File: config.mk
export PLATFORM = ihp-sg13g2
export DESIGN_NAME = sprite_line_scheduler_flat
export DESIGN_NICKNAME = d
export VERILOG_FILES = /design/src/rtl/sprite_line_scheduler_if.sv /design/src/rtl/sprite_line_scheduler.sv /design/src/flat_wrapper.sv
export SDC_FILE = /design/constraint.sdc
export NUM_CORES = 1
export LEC_CHECK = 0
export BUFFER_PORTS_ARGS = -buffer_cell sg13g2_buf_4
export CORE_AREA = 30 30 230 272
export CTS_CLUSTER_SIZE = 6
export DETAILED_ROUTE_END_ITERATION = 16
export DIE_AREA = 0 0 260 302
export GPL_ROUTABILITY_DRIVEN = 0
export GPL_TIMING_DRIVEN = 1
export PLACE_DENSITY = 0.62
export SETUP_SLACK_MARGIN = 0.5
export SLEW_MARGIN = 20
export SYNTH_ARGS = -nofsm -noshare
export SYNTH_HDL_FRONTEND = slang
export SYNTH_SLANG_ARGS = --single-unit
export TNS_END_PERCENT = 100
File: constraint.sdc
create_clock -name i_Clk -period 1.74 [get_ports i_Clk]
set_input_delay 0.087 -clock i_Clk [delete_from_list [all_inputs] [get_ports i_Clk]]
set_output_delay 0.087 -clock i_Clk [all_outputs]
set_load 0.005 [all_outputs]
File: src/rtl/sprite_line_scheduler_if.sv
// Control, attribute-table, sprite-ROM and line-RAM signals of sprite_line_scheduler.
// master = line controller / memories side, slave = the scheduler itself.
interface sprite_line_scheduler_if;
  logic        i_Line_Start;
  logic [7:0]  i_Line_Y;
  logic        i_Buf_Sel;
  logic        i_Attr_Wr;
  logic [2:0]  i_Attr_Idx;
  logic [1:0]  i_Attr_Field;
  logic [7:0]  i_Attr_Data;
  logic [5:0]  o_Rom_Sprite;
  logic [2:0]  o_Rom_Row;
  logic [2:0]  o_Rom_Col;
  logic [1:0]  i_Rom_Pixel;
  logic        o_Lr_Write;
  logic [10:0] o_Lr_Addr;
  logic [1:0]  o_Lr_Data;
  logic        o_Busy;
  logic        o_Done;
  logic        o_Overrun;
  logic        o_Limit_Hit;

  modport master (
    output i_Line_Start, i_Line_Y, i_Buf_Sel,
    output i_Attr_Wr, i_Attr_Idx, i_Attr_Field, i_Attr_Data,
    output i_Rom_Pixel,
    input  o_Rom_Sprite, o_Rom_Row, o_Rom_Col,
    input  o_Lr_Write, o_Lr_Addr, o_Lr_Data,
    input  o_Busy, o_Done, o_Overrun, o_Limit_Hit
  );

  modport slave (
    input  i_Line_Start, i_Line_Y, i_Buf_Sel,
    input  i_Attr_Wr, i_Attr_Idx, i_Attr_Field, i_Attr_Data,
    input  i_Rom_Pixel,
    output o_Rom_Sprite, o_Rom_Row, o_Rom_Col,
    output o_Lr_Write, o_Lr_Addr, o_Lr_Data,
    output o_Busy, o_Done, o_Overrun, o_Limit_Hit
  );
endinterface

File: src/rtl/sprite_line_scheduler.sv
// Builds one 256-pixel sprite line into a ping-pong line RAM: clear, scan 8 sprites, fetch hits.
// Optional macro SPRITE_LINE_LIMIT_EN caps each line at 4 drawn sprites and flags o_Limit_Hit.
module sprite_line_scheduler (
  input  logic                    i_Clk,
  input  logic                    i_Rst_L,
  sprite_line_scheduler_if.slave  bus
);

  typedef enum logic [2:0] {S_IDLE, S_CLEAR, S_SCAN, S_FETCH, S_DONE} state_e;

  state_e     state_q, state_d;
  logic [7:0] clr_x_q, clr_x_d;
  logic [2:0] idx_q, idx_d;
  logic [3:0] col_q, col_d;
  logic [7:0] line_y_q, line_y_d;
  logic       buf_q, buf_d;
  logic [5:0] cur_num_q, cur_num_d;
  logic [7:0] cur_x_q, cur_x_d;
  logic [2:0] cur_row_q, cur_row_d;

  logic [5:0] attr_num [8];
  logic [7:0] attr_x   [8];
  logic [7:0] attr_y   [8];
  logic       attr_en  [8];

  logic [7:0] delta;
  logic       hit;
  logic       skip;
  logic       busy;
  logic       clear_wr;
  logic       fetch_wr;
  logic       lr_write;
  logic       rom_on;
  logic [2:0] col_m1;
  logic [7:0] wr_x;

  // NOTE: the attribute table is reset element by element because reset must leave every sprite disabled.
  always_ff @(posedge i_Clk or negedge i_Rst_L) begin
    if (!i_Rst_L) begin
      for (int i = 0; i < 8; i++) begin
        attr_num[i] <= '0;
        attr_x[i]   <= '0;
        attr_y[i]   <= '0;
        attr_en[i]  <= 1'b0;
      end
    end else if (bus.i_Attr_Wr) begin
      case (bus.i_Attr_Field)
        2'd0:    attr_num[bus.i_Attr_Idx] <= bus.i_Attr_Data[5:0];
        2'd1:    attr_x[bus.i_Attr_Idx]   <= bus.i_Attr_Data;
        2'd2:    attr_y[bus.i_Attr_Idx]   <= bus.i_Attr_Data;
        default: attr_en[bus.i_Attr_Idx]  <= bus.i_Attr_Data[0];
      endcase
    end
  end

  // Table reads are combinational on the registered table, so a same-cycle write is not seen by SCAN.
  assign delta = line_y_q - attr_y[idx_q];
  assign hit   = attr_en[idx_q] && (delta < 8'd8);

`ifdef SPRITE_LINE_LIMIT_EN
  logic [2:0] drawn_q, drawn_d;
  logic       limit_q, limit_d;

  assign skip = (drawn_q == 3'd4);

  always_ff @(posedge i_Clk or negedge i_Rst_L) begin
    if (!i_Rst_L) begin
      drawn_q <= '0;
      limit_q <= 1'b0;
    end else begin
      drawn_q <= drawn_d;
      limit_q <= limit_d;
    end
  end

  assign bus.o_Limit_Hit = limit_q;
`else
  assign skip            = 1'b0;
  assign bus.o_Limit_Hit = 1'b0;
`endif

  // NOTE: state registers use non-blocking assignments so every flop samples pre-edge values.
  always_ff @(posedge i_Clk or negedge i_Rst_L) begin
    if (!i_Rst_L) begin
      state_q   <= S_IDLE;
      clr_x_q   <= '0;
      idx_q     <= '0;
      col_q     <= '0;
      line_y_q  <= '0;
      buf_q     <= 1'b0;
      cur_num_q <= '0;
      cur_x_q   <= '0;
      cur_row_q <= '0;
    end else begin
      state_q   <= state_d;
      clr_x_q   <= clr_x_d;
      idx_q     <= idx_d;
      col_q     <= col_d;
      line_y_q  <= line_y_d;
      buf_q     <= buf_d;
      cur_num_q <= cur_num_d;
      cur_x_q   <= cur_x_d;
      cur_row_q <= cur_row_d;
    end
  end

  // NOTE: every next-state variable gets its hold value first so no path infers a latch.
  always_comb begin
    state_d   = state_q;
    clr_x_d   = clr_x_q;
    idx_d     = idx_q;
    col_d     = col_q;
    line_y_d  = line_y_q;
    buf_d     = buf_q;
    cur_num_d = cur_num_q;
    cur_x_d   = cur_x_q;
    cur_row_d = cur_row_q;
`ifdef SPRITE_LINE_LIMIT_EN
    drawn_d   = drawn_q;
    limit_d   = limit_q;
`endif
    // A start in any state (re)starts the line; when busy this is the overrun abort.
    if (bus.i_Line_Start) begin
      state_d  = S_CLEAR;
      clr_x_d  = '0;
      line_y_d = bus.i_Line_Y;
      buf_d    = bus.i_Buf_Sel;
`ifdef SPRITE_LINE_LIMIT_EN
      drawn_d  = '0;
      limit_d  = 1'b0;
`endif
    end else begin
      case (state_q)
        S_CLEAR: begin
          clr_x_d = clr_x_q + 8'd1;
          if (clr_x_q == 8'hff) begin
            state_d = S_SCAN;
            idx_d   = '0;
          end
        end
        S_SCAN: begin
          cur_num_d = attr_num[idx_q];
          cur_x_d   = attr_x[idx_q];
          cur_row_d = delta[2:0];
          if (hit && !skip) begin
            state_d = S_FETCH;
            col_d   = '0;
`ifdef SPRITE_LINE_LIMIT_EN
            drawn_d = drawn_q + 3'd1;
`endif
          end else begin
`ifdef SPRITE_LINE_LIMIT_EN
            if (hit) limit_d = 1'b1;
`endif
            if (idx_q == 3'd7) state_d = S_DONE;
            else               idx_d   = idx_q + 3'd1;
          end
        end
        S_FETCH: begin
          col_d = col_q + 4'd1;
          if (col_q == 4'd8) begin
            if (idx_q == 3'd7) begin
              state_d = S_DONE;
            end else begin
              state_d = S_SCAN;
              idx_d   = idx_q + 3'd1;
            end
          end
        end
        S_DONE:  state_d = S_IDLE;
        default: state_d = state_q;
      endcase
    end
  end

  // Pixel for column c returns one cycle after its address, so it is written while col_q = c+1.
  assign busy     = (state_q != S_IDLE);
  assign clear_wr = (state_q == S_CLEAR);
  assign fetch_wr = (state_q == S_FETCH) && (col_q != 4'd0) && (bus.i_Rom_Pixel != 2'b00);
  assign lr_write = clear_wr || fetch_wr;
  assign col_m1   = col_q[2:0] - 3'd1;
  assign wr_x     = clear_wr ? clr_x_q : (cur_x_q + {5'd0, col_m1});
  assign rom_on   = (state_q == S_FETCH) && !col_q[3];

  assign bus.o_Lr_Write   = lr_write;
  assign bus.o_Lr_Addr    = lr_write ? {2'b00, buf_q, wr_x} : 11'd0;
  assign bus.o_Lr_Data    = fetch_wr ? bus.i_Rom_Pixel : 2'b00;
  assign bus.o_Rom_Sprite = rom_on ? cur_num_q : 6'd0;
  assign bus.o_Rom_Row    = rom_on ? cur_row_q : 3'd0;
  assign bus.o_Rom_Col    = rom_on ? col_q[2:0] : 3'd0;
  assign bus.o_Busy       = busy;
  assign bus.o_Done       = (state_q == S_DONE);
  assign bus.o_Overrun    = bus.i_Line_Start && busy;

endmodule
File: src/flat_wrapper.sv
// flat-port wrapper written by rule: the top's interface ports become plain ports
module sprite_line_scheduler_flat 
  (i_Clk, i_Rst_L, bus_i_Line_Start, bus_i_Line_Y, bus_i_Buf_Sel, bus_i_Attr_Wr, bus_i_Attr_Idx, bus_i_Attr_Field, bus_i_Attr_Data, bus_i_Rom_Pixel, bus_o_Rom_Sprite, bus_o_Rom_Row, bus_o_Rom_Col, bus_o_Lr_Write, bus_o_Lr_Addr, bus_o_Lr_Data, bus_o_Busy, bus_o_Done, bus_o_Overrun, bus_o_Limit_Hit);
  sprite_line_scheduler_if bus_i ();
  input  logic i_Clk;
  input  logic i_Rst_L;
  input wire logic [$bits(bus_i.i_Line_Start)-1:0] bus_i_Line_Start;
  input wire logic [$bits(bus_i.i_Line_Y)-1:0] bus_i_Line_Y;
  input wire logic [$bits(bus_i.i_Buf_Sel)-1:0] bus_i_Buf_Sel;
  input wire logic [$bits(bus_i.i_Attr_Wr)-1:0] bus_i_Attr_Wr;
  input wire logic [$bits(bus_i.i_Attr_Idx)-1:0] bus_i_Attr_Idx;
  input wire logic [$bits(bus_i.i_Attr_Field)-1:0] bus_i_Attr_Field;
  input wire logic [$bits(bus_i.i_Attr_Data)-1:0] bus_i_Attr_Data;
  input wire logic [$bits(bus_i.i_Rom_Pixel)-1:0] bus_i_Rom_Pixel;
  output wire logic [$bits(bus_i.o_Rom_Sprite)-1:0] bus_o_Rom_Sprite;
  output wire logic [$bits(bus_i.o_Rom_Row)-1:0] bus_o_Rom_Row;
  output wire logic [$bits(bus_i.o_Rom_Col)-1:0] bus_o_Rom_Col;
  output wire logic [$bits(bus_i.o_Lr_Write)-1:0] bus_o_Lr_Write;
  output wire logic [$bits(bus_i.o_Lr_Addr)-1:0] bus_o_Lr_Addr;
  output wire logic [$bits(bus_i.o_Lr_Data)-1:0] bus_o_Lr_Data;
  output wire logic [$bits(bus_i.o_Busy)-1:0] bus_o_Busy;
  output wire logic [$bits(bus_i.o_Done)-1:0] bus_o_Done;
  output wire logic [$bits(bus_i.o_Overrun)-1:0] bus_o_Overrun;
  output wire logic [$bits(bus_i.o_Limit_Hit)-1:0] bus_o_Limit_Hit;
  assign bus_i.i_Line_Start = bus_i_Line_Start;
  assign bus_i.i_Line_Y = bus_i_Line_Y;
  assign bus_i.i_Buf_Sel = bus_i_Buf_Sel;
  assign bus_i.i_Attr_Wr = bus_i_Attr_Wr;
  assign bus_i.i_Attr_Idx = bus_i_Attr_Idx;
  assign bus_i.i_Attr_Field = bus_i_Attr_Field;
  assign bus_i.i_Attr_Data = bus_i_Attr_Data;
  assign bus_i.i_Rom_Pixel = bus_i_Rom_Pixel;
  assign bus_o_Rom_Sprite = bus_i.o_Rom_Sprite;
  assign bus_o_Rom_Row = bus_i.o_Rom_Row;
  assign bus_o_Rom_Col = bus_i.o_Rom_Col;
  assign bus_o_Lr_Write = bus_i.o_Lr_Write;
  assign bus_o_Lr_Addr = bus_i.o_Lr_Addr;
  assign bus_o_Lr_Data = bus_i.o_Lr_Data;
  assign bus_o_Busy = bus_i.o_Busy;
  assign bus_o_Done = bus_i.o_Done;
  assign bus_o_Overrun = bus_i.o_Overrun;
  assign bus_o_Limit_Hit = bus_i.o_Limit_Hit;
  sprite_line_scheduler u_core (.i_Clk(i_Clk), .i_Rst_L(i_Rst_L), .bus(bus_i));
endmodule
==> results.toml, run 1 <==
[outcome]
status = "complete, but fails checks"
violations = "setup timing"

[synthesis]
synth_warnings = 1
netlist_instances = 886
yosys.cell_count.top_type = "dfrbpq_1"
synth_commonest_cells = "dfrbpq_1 (228), mux2_1 (202), buf_1 (82), nor2_1 (72), mux4_1 (46)"
synth_area_um2 = 20300
synth-main-ff-cell = "dfrbpq_1"
synthTopCellsByArea = "dfrbpq_1 (55%), mux2_1 (18%), mux4_1 (8.6%)"
synth_top_area_frac = 0.551
yosys.area.top_type = "dfrbpq_1"
yosysSeqAreaShare = 0.551
ys_ff_latch = 228
syn_area_per_cell_um2 = 22.9
ys_types = 33

[setup_path]
worstSetupEndpointType = "register"
r2r-start = "u_core.idx_q[0]"
crit_fanout = 7
cp_slowest_cell = "and3_2"
crit_arrival_ns = 2.06
ff2ff_path_depth = 11
cpMostUsedCell = "a21oi_2"
r2r_setup_slack_ns = -0.15
path_cells = "buf_8, mux2_1, mux4_1, nand3_1, a21oi_2, a21oi_2, mux2_1, a221oi_1, and3_2, a21oi_2, o21ai_1"
critPathKind = "reg -> reg"
critPathMaxStageDelay_ns = 0.25
start_kind = "register"
r2r-end = "u_core.idx_q[0]"
required_ns = 1.91

[timing]
worst_hold_slack_ns = 0.0216
setup_viol = 10
fin_worst_skew_ns = 0.00580
final-max-slew-violation-count = 0
clock.fmax_mhz = 528
drv_fanout = 0
relSlewSlack = 0.828
setup_slack_ns = -0.152
fin_crit_ns = 1.89
worst_slew_pin_slew_ns = 0.431
grt_setup_unrepaired = "yes"
finalHoldViolCount = 0
post-route-period-util = 1.09

[cts]
cts_sinks = 228
clk_pin_slew_ns = 0.02
cts_root_buf = "buf_8"
cts_tree = "built"
cts_max_level = 3
clk_latency_ns = 0.30
cts_buffer_depth = 3
cts_buffers = 47

[route]
via_per_inst = 6.54
drt-initial-drc-count = 331
ant_nets = 0
wire_per_inst_um = 34.3
num_vias = 7185
firstDrtPassIters = 4
drc_errors = 0
wl_um = 37700

[floorplan]
rows = 63
start_util = 0.426
die_h_um = 302
core-area_um2 = 47600
dieWidth_um = 260
die_area_um2 = 78500
tap_cells = 0
io_pins = 58

[worst_hold_path]
min_to = "u_core.attr_num[38]"
hp-start = "bus_i_Attr_Data[2]"
hold_path_class = "in -> reg"
holdPathStages = 2

[layout]
area_delta_synth_final_pct = 22.4
layout.nets = 1123
final_util = 0.522
n_antenna_cell = 0
layout-drive-gt1-share = 0.187
fillCellCount = 2475

[grt]
antenna_found_initial = 0
grt-ovfl-total = 0
grt_pass1_wl_um = 56700
grt_pass1_vias = 7898
grt_usage = 0.0623
grt_start_max_net_pins = 9

[placement]
place_hpwl_um = 27200
port_buffers = 54

[power_and_ir_drop]
p_leak_nw = 1640
power_density_nw_per_um2 = 782
vdd_ir_drop_max_mv = 9.50

[job]
timing.max_cap.violations = 0
==> worst max-delay path by stage <==
| stage | start | endpoint | slack, ns | cells after the start |
|---|---|---|---|---|
| after floorplan | u_core.idx_q[1] | u_core.state_q[2] | -0.08 | 12 |
| after global placement | u_core.idx_q[1] | u_core.idx_q[0] | -0.22 | 11 |
| after detailed placement | u_core.idx_q[1] | u_core.state_q[2] | -0.22 | 10 |
| after CTS | u_core.idx_q[0] | u_core.idx_q[0] | -0.15 | 11 |
| after global routing | u_core.idx_q[1] | u_core.idx_q[0] | -0.27 | 10 |
| final | u_core.idx_q[0] | u_core.idx_q[0] | -0.15 | 11 |
==> logic make-up after synthesis <==
family / share of synthesized area
simple gates: 0.0842
buf+inv: 0.0392
xor+xnor: 0.0179
compound gates: 0.0388
flops: 0.551
other cells: 0.000358
mux: 0.268
==> where the power goes <==
part / internal (mW) / switching (mW)
Clock: 3.73 / 1.69
Combinational: 2.91 / 1.95
Sequential: 8.62 / 0.486
Total: 15.3 / 4.12
==> critical path: cells and delay by family, from the launching register on <==
family                 cells  cell delay [ns]
AO/OA/AOI/OAI              5             0.58
buffers and inverters      1             0.09
flip-flops                 1             0.21
multiplexers               3             0.56
AND/OR/NAND/NOR            2             0.31
==> stage by stage <==
stage | cells | cell area [um^2] | setup WS [ns] | TNS [ns] | total power, mW
floorplan | 888 | 20400 | -0.0788 | -0.516 | 12.1
global placement | 1002 | 21500 | -0.216 | -1.74 | 13.3
detailed placement | 1002 | 21500 | -0.216 | -1.87 | 13.3
CTS | 1087 | 24100 | -0.154 | -1.19 | 19.0
global route | 1099 | 24800 | -0.271 | -2.54 | 20.1
finish | 1099 | 24800 | -0.152 | -1.28 | 19.4
==> cells in the final DEF (no fill, tap or decap), drive strengths merged <==
cell / n
nand3: 12
nor2b: 22
o21ai: 21
a21o: 6
inv: 11
nor4: 3
or2: 4
tielo: 3
or4: 1
buf: 284
nor3: 10
nand4: 5
mux2: 203
a22oi: 4
mux4: 46
xor2: 11
nor2: 72
and3: 1
nand2: 29
a21oi: 46
dlygate4sd3: 16
nand3b: 6
xnor2: 14
or3: 1
nand2b: 16
dfrbpq: 228
a221oi: 3
and2: 21
==> registers in the layout, summed over array words and instances (netlist names) <==
signal            flops
u_core.attr_en        8
u_core.attr_num      48
u_core.attr_x        64
u_core.attr_y        64
u_core.buf_q          1
u_core.clr_x_q        8
u_core.col_q          4
u_core.cur_num_q      6
u_core.cur_row_q      3
u_core.cur_x_q        8
u_core.idx_q          3
u_core.line_y_q       8
u_core.state_q        3
==> routing by layer <==
layer | vias up | track usage | wire (um)
Metal4 | 0 | 0 | 252
Metal1 | 3777 | - | -
Metal3 | 44 | 0.108 | 17900
Metal5 | - | 0 | 0
Metal2 | 3364 | 0.145 | 19500
==> what timing repair did <==
item / in CTS / in global routing
setup buffers: 16 / 12
gates resized for setup: 46 / 87
hold endpoints to repair: 26 / 0
hold buffers: 16 / 0
endpoints found under the setup margin: 49 / 53
pin swaps: 20 / 27
==> cell type report <==
| type | instances | area, um^2 | share of cell area |
|---|---|---|---|
| inverters | 11 | 63.5 | 0.00256 |
| flip-flops and latches | 228 | 11200 | 0.451 |
| repair buffers | 247 | 3010 | 0.122 |
| multi-input cells | 557 | 8460 | 0.341 |
| tie cells | 3 | 21.8 | 0.000878 |
| clock buffers | 53 | 2060 | 0.0829 |
Note: power is estimated with default switching activity, not from simulation.
==> inputs of run 2 (changes only) <==
- ABC_AREA: default -> 0
- TNS_END_PERCENT: 100 -> 50
==> results.toml, run 2 (synthesis results as in run 1) <==
[outcome]
status = "complete, but fails checks"
violations = "setup timing"

[route]
wl_metal3_um = 18300
firstDrtPassIters = 4
wl_um = 38300
ant_nets = 0
num_vias = 7347
top_layer = "Metal4"
wl_metal4_um = 472
wire_per_inst_um = 34.2
drt-initial-drc-count = 297
wl_metal2_um = 19600
drc_errors = 0
via_per_inst = 6.57

[placement]
place_inst = 1008
post_dp_cell_area_um2 = 21600
port_buffers = 54
pre_cts_ws_ns = -0.238
place_hpwl_um = 27300

[setup_path]
critPathKind = "reg -> reg"
crit_arrival_ns = 2.09
crit_fanout = 8
worstSetupEndpointType = "register"
crit_path_end = "u_core.idx_q[0]"
r2r-end = "u_core.idx_q[0]"
crit_path_start = "u_core.idx_q[0]"
ff2ff_path_depth = 12
start_kind = "register"
r2r-start = "u_core.idx_q[0]"
r2r_setup_slack_ns = -0.18
required_ns = 1.91

[timing]
clock.fmax_mhz = 521
grt_setup_unrepaired = "yes"
worst_slew_pin_slew_ns = 0.416
relSlewSlack = 0.834
final-max-slew-violation-count = 0
fin_crit_ns = 1.92
setup_viol = 12
worst_hold_slack_ns = 0.0274
post-route-period-util = 1.10
finalHoldViolCount = 0
fin_worst_skew_ns = 0.00607
drv_fanout = 0
setup_slack_ns = -0.178

[layout]
fillCellCount = 2449
layout_commonest_cell = "dfrbpq_1"
reg_top3 = "u_core.attr_x: 64 flops, u_core.attr_y: 64 flops, u_core.attr_num: 48 flops"
final_cell_mix = "dfrbpq_1 (219), mux2_1 (200), buf_1 (151)"
area_delta_synth_final_pct = 22.5
n_antenna_cell = 0
fin_cells = 1119
layout-drive-gt1-share = 0.189
layout.nets = 1143
final_area_um2 = 24800

[floorplan]
start_util = 0.426
rows = 63
dieWidth_um = 260
die_area_um2 = 78500
core-area_um2 = 47600
die_h_um = 302
io_pins = 58
tap_cells = 0

[grt]
antenna_found_initial = 0
grt_pass1_wl_um = 58000
grt_pass1_vias = 7901
grt_usage = 0.0637
grt_start_max_net_pins = 9
grt-ovfl-total = 0

[power_and_ir_drop]
power_density_nw_per_um2 = 784
total_power_mw = 19.5
p_leak_nw = 1630
vdd_ir_drop_max_mv = 15.0

[cts]
clk_pin_slew_ns = 0.02
cts_root_buf = "buf_8"
cts_buffers = 47
cts_tree = "built"
cts_sinks = 228
cts_buffer_depth = 3
cts_max_level = 3
clk_latency_ns = 0.30

[worst_hold_path]
hold_path_class = "in -> reg"
holdPathStages = 2

[job]
timing.max_cap.violations = 0
==> run 2: area by class of cell <==
type,count,area [um^2],area share
sequential,228,11200,0.451
multi-input combinational,557,8460,0.341
timing repair buffer,267,3040,0.122
clock buffer,53,2060,0.0828
inverter,11,61.7,0.00249
tie,3,21.8,0.000877
==> run 2: report_power, final <==
| group | switching (mW) | total, mW | internal, mW |
|---|---|---|---|
| clock | 1.71 | 5.44 | 3.73 |
| sequential | 0.469 | 9.09 | 8.62 |
| combinational | 2.02 | 4.94 | 2.92 |
==> run 2: worst min-delay path by stage <==
stage / start / endpoint / slack, ns
3_5_place_dp: bus_i_Line_Y[1] / u_core.line_y_q[1] / 0.26
4_1_cts: bus_i_Attr_Data[0] / u_core.attr_en[6] / 0.01
2_1_floorplan: i_Rst_L / u_core.attr_en[0] / 0.18
3_3_place_gp: bus_i_Line_Y[1] / u_core.line_y_q[1] / 0.26
6_report: bus_i_Attr_Data[0] / u_core.attr_en[6] / 0.03
5_1_grt: bus_i_Attr_Data[0] / u_core.attr_en[6] / 0.01
==> run 2: layer usage <==
| metal | track usage | vias to the layer above |
|---|---|---|
| Metal1 | - | 3815 |
| Metal2 | 0.151 | 3461 |
| Metal3 | 0.108 | 71 |
| Metal4 | 0.000442 | 0 |
| Metal5 | 0 | - |
==> run 2: metrics by stage <==
step | setup TNS, ns | utilization
after global routing | -3.63 | 0.522
after CTS | -1.52 | 0.514
after floorplan | -0.516 | -
final | -1.61 | 0.522
after detailed placement | -2.56 | 0.453
after global placement | -2.12 | 0.453
==> run 2: critical path, cell delays in order, from the launching register on <==
cell,delay [ns]
dfrbpq_2,0.20
buf_8,0.10
mux2_1,0.16
mux4_1,0.23
nand3_1,0.07
a21oi_2,0.09
a21oi_2,0.10
mux2_1,0.17
a221oi_1,0.17
buf_2,0.13
and3_2,0.20
a21oi_2,0.08
o21ai_1,0.09
==> run 2: timing repair <==
action | CTS | global route
resized for setup | 79 | 54
hold buffers | 14 | 0
setup buffers | 29 | 15
endpoints found under the hold margin | 23 | 0
pin swaps | 29 | 37
setup endpoints to repair | 53 | 54
==> inputs of run 3 (changes only) <==
--- a/config.mk
+++ b/config.mk
@@ -7,6 +7,7 @@
 export LEC_CHECK = 0
 export ABC_AREA = 0
-export BUFFER_PORTS_ARGS = -buffer_cell sg13g2_buf_4
+export BUFFER_PORTS_ARGS = -buffer_cell sg13g2_buf_2
 export CORE_AREA = 30 30 230 272
+export CTS_CLUSTER_DIAMETER = 50
 export CTS_CLUSTER_SIZE = 6
 export DETAILED_ROUTE_END_ITERATION = 16
==> constraint.sdc (replaced) <==
create_clock -name i_Clk -period 1.74 [get_ports i_Clk]
set_input_delay 0.174 -clock i_Clk [delete_from_list [all_inputs] [get_ports i_Clk]]
set_output_delay 0.174 -clock i_Clk [all_outputs]
set_load 0.005 [all_outputs]
==> results.toml, run 3 (synthesis results as in run 1) <==
[cts]
clk_latency_ns = 0.32
cts_buffers = 50
cts_buffer_depth = 3
cts_sinks = 228
clk_pin_slew_ns = 0.02
cts_tree = "built"
cts_max_level = 3
cts_root_buf = "buf_8"

[layout]
reg_top3 = "u_core.attr_x: 64 flops, u_core.attr_y: 64 flops, u_core.attr_num: 48 flops"
area_delta_synth_final_pct = 20.5
fin_cells = 1106
layout_commonest_cell = "dfrbpq_1"
layout-drive-gt1-share = 0.188
n_antenna_cell = 0
final_area_um2 = 24400
final_cell_mix = "dfrbpq_1 (218), mux2_1 (201), buf_1 (129)"
layout.nets = 1115

[setup_path]
r2r-start = "u_core.idx_q[0]"
required_ns = 1.94
critPathMaxStageDelay_ns = 0.24
crit_fanout = 4
path_cells = "buf_2, mux2_1, mux4_1, nand3_1, a21oi_2, a21oi_2, mux2_1, a221oi_1, nand2_1, buf_1, buf_1, a22oi_1, o21ai_1"
crit_arrival_ns = 2.14
start_kind = "register"
crit_path_end = "u_core.state_q[1]"
r2r-end = "u_core.state_q[1]"
worstSetupEndpointType = "register"
critPathKind = "reg -> reg"
crit_path_start = "u_core.idx_q[0]"
r2r_setup_slack_ns = -0.20
cp_slowest_cell = "mux4_1"
ff2ff_path_depth = 13

[outcome]
status = "complete, but fails checks"
violations = "setup timing"

[timing]
grt_setup_unrepaired = "yes"
post-route-period-util = 1.11
setup_viol = 11
relSlewSlack = 0.863
clock.fmax_mhz = 515
setup_slack_ns = -0.200
worst_hold_slack_ns = 0.0497
finalHoldViolCount = 0
drv_fanout = 0
final-max-slew-violation-count = 0
fin_worst_skew_ns = 0.0102
worst_slew_pin_slew_ns = 0.344
fin_crit_ns = 1.94

[grt]
grt_start_max_net_pins = 9
grt_usage = 0.0621
antenna_found_initial = 0
grt-ovfl-total = 0
grt_pass1_vias = 7917
grt_pass1_wl_um = 57000

[job]
timing.max_cap.violations = 0

[floorplan]
die_area_um2 = 78500
start_util = 0.426
rows = 63
dieWidth_um = 260
io_pins = 58
tap_cells = 0
core-area_um2 = 47600
die_h_um = 302

[route]
drc_errors = 0
drt-initial-drc-count = 296
wire_per_inst_um = 33.6
num_vias = 7195
wl_metal3_um = 17700
wl_metal2_um = 19200
ant_nets = 0
wl_um = 37100
via_per_inst = 6.51
wl_metal4_um = 215
firstDrtPassIters = 4

[power_and_ir_drop]
intPower_mw = 15.7
pwr-share-clk = 0.314
vdd_ir_drop_max_mv = 9.61
p_sw_mw = 4.20
p_seq_frac = 0.459
power_density_nw_per_um2 = 815
total_power_mw = 19.9
p_leak_nw = 1650
p_comb_frac = 0.227
switching_share = 0.211

[placement]
place_inst = 1008
post_dp_cell_area_um2 = 21300
place_hpwl_um = 27100
port_buffers = 54

[worst_hold_path]
hold_path_class = "in -> reg"
run 3: cell count changes in the layout (fill, tap and decap cells not counted), sizes merged:
cell / delta
inv: +10
dlygate4sd3: -12
buf: -11
run 3: worst min path at each step:
stage               depth (start not counted)                start                  end
floorplan                                   0              i_Rst_L    u_core.attr_en[0]
global placement                            2  u_core.cur_row_q[2]  u_core.cur_row_q[2]
detailed placement                          2  u_core.cur_row_q[2]  u_core.cur_row_q[2]
CTS                                         3      bus_i_Line_Y[1]   u_core.line_y_q[1]
global route                                2      bus_i_Line_Y[0]   u_core.line_y_q[0]
finish                                      2      bus_i_Line_Y[0]   u_core.line_y_q[0]
run 3: per-layer routing:
metal | share of wire | up-vias | GRT usage
Metal4 | 0.0058 | 0 | 0
Metal3 | 0.48 | 57 | 0.106
Metal5 | 0 | - | 0
Metal2 | 0.52 | 3357 | 0.147
Metal1 | - | 3781 | -
run 3: power by group through the flow:
| stage | combinational (mW) | sequential (mW) | clock (mW) |
|---|---|---|---|
| after floorplan | 3.15 | 8.93 | 0 |
| after global placement | 4.02 | 9.16 | 0 |
| after detailed placement | 4.08 | 9.17 | 0 |
| after CTS | 4.33 | 9.15 | 6.29 |
| after global routing | 4.88 | 9.25 | 6.51 |
| final | 4.51 | 9.14 | 6.26 |
run 3: final cells by class:
cell class              count  area, um^2
clock buffers              61        2420
clock inverters            10        68.9
fillers                  2494       23100
inverters                  11        63.5
multi-input cells         557        8380
flip-flops and latches    228       11200
tie cells                   3        21.8
repair buffers            236        2290
run 3: worst max-delay path: cells and delay by family, from the launching register on:
kind                   cells  cell delay (ns)
multiplexers               3             0.57
AO/OA/AOI/OAI              5             0.54
buffers and inverters      3             0.27
AND/OR/NAND/NOR            2             0.21
flip-flops                 1             0.21
run 3: what timing repair did:
item,in CTS,in global routing
hold buffers,0,2
endpoints found under the setup margin,56,55
hold endpoints to repair,0,2
resized for setup,56,30
pin swaps,22,35
setup buffers,15,10
run 3: through the flow:
step / TNS [ns] / setup slack [ns] / utilization
after floorplan: -0.516 / -0.0788 / -
after global placement: -3.95 / -0.294 / 0.448
after detailed placement: -4.20 / -0.289 / 0.448
after CTS: -1.63 / -0.178 / 0.508
after global routing: -3.55 / -0.348 / 0.514
final: -1.66 / -0.200 / 0.514
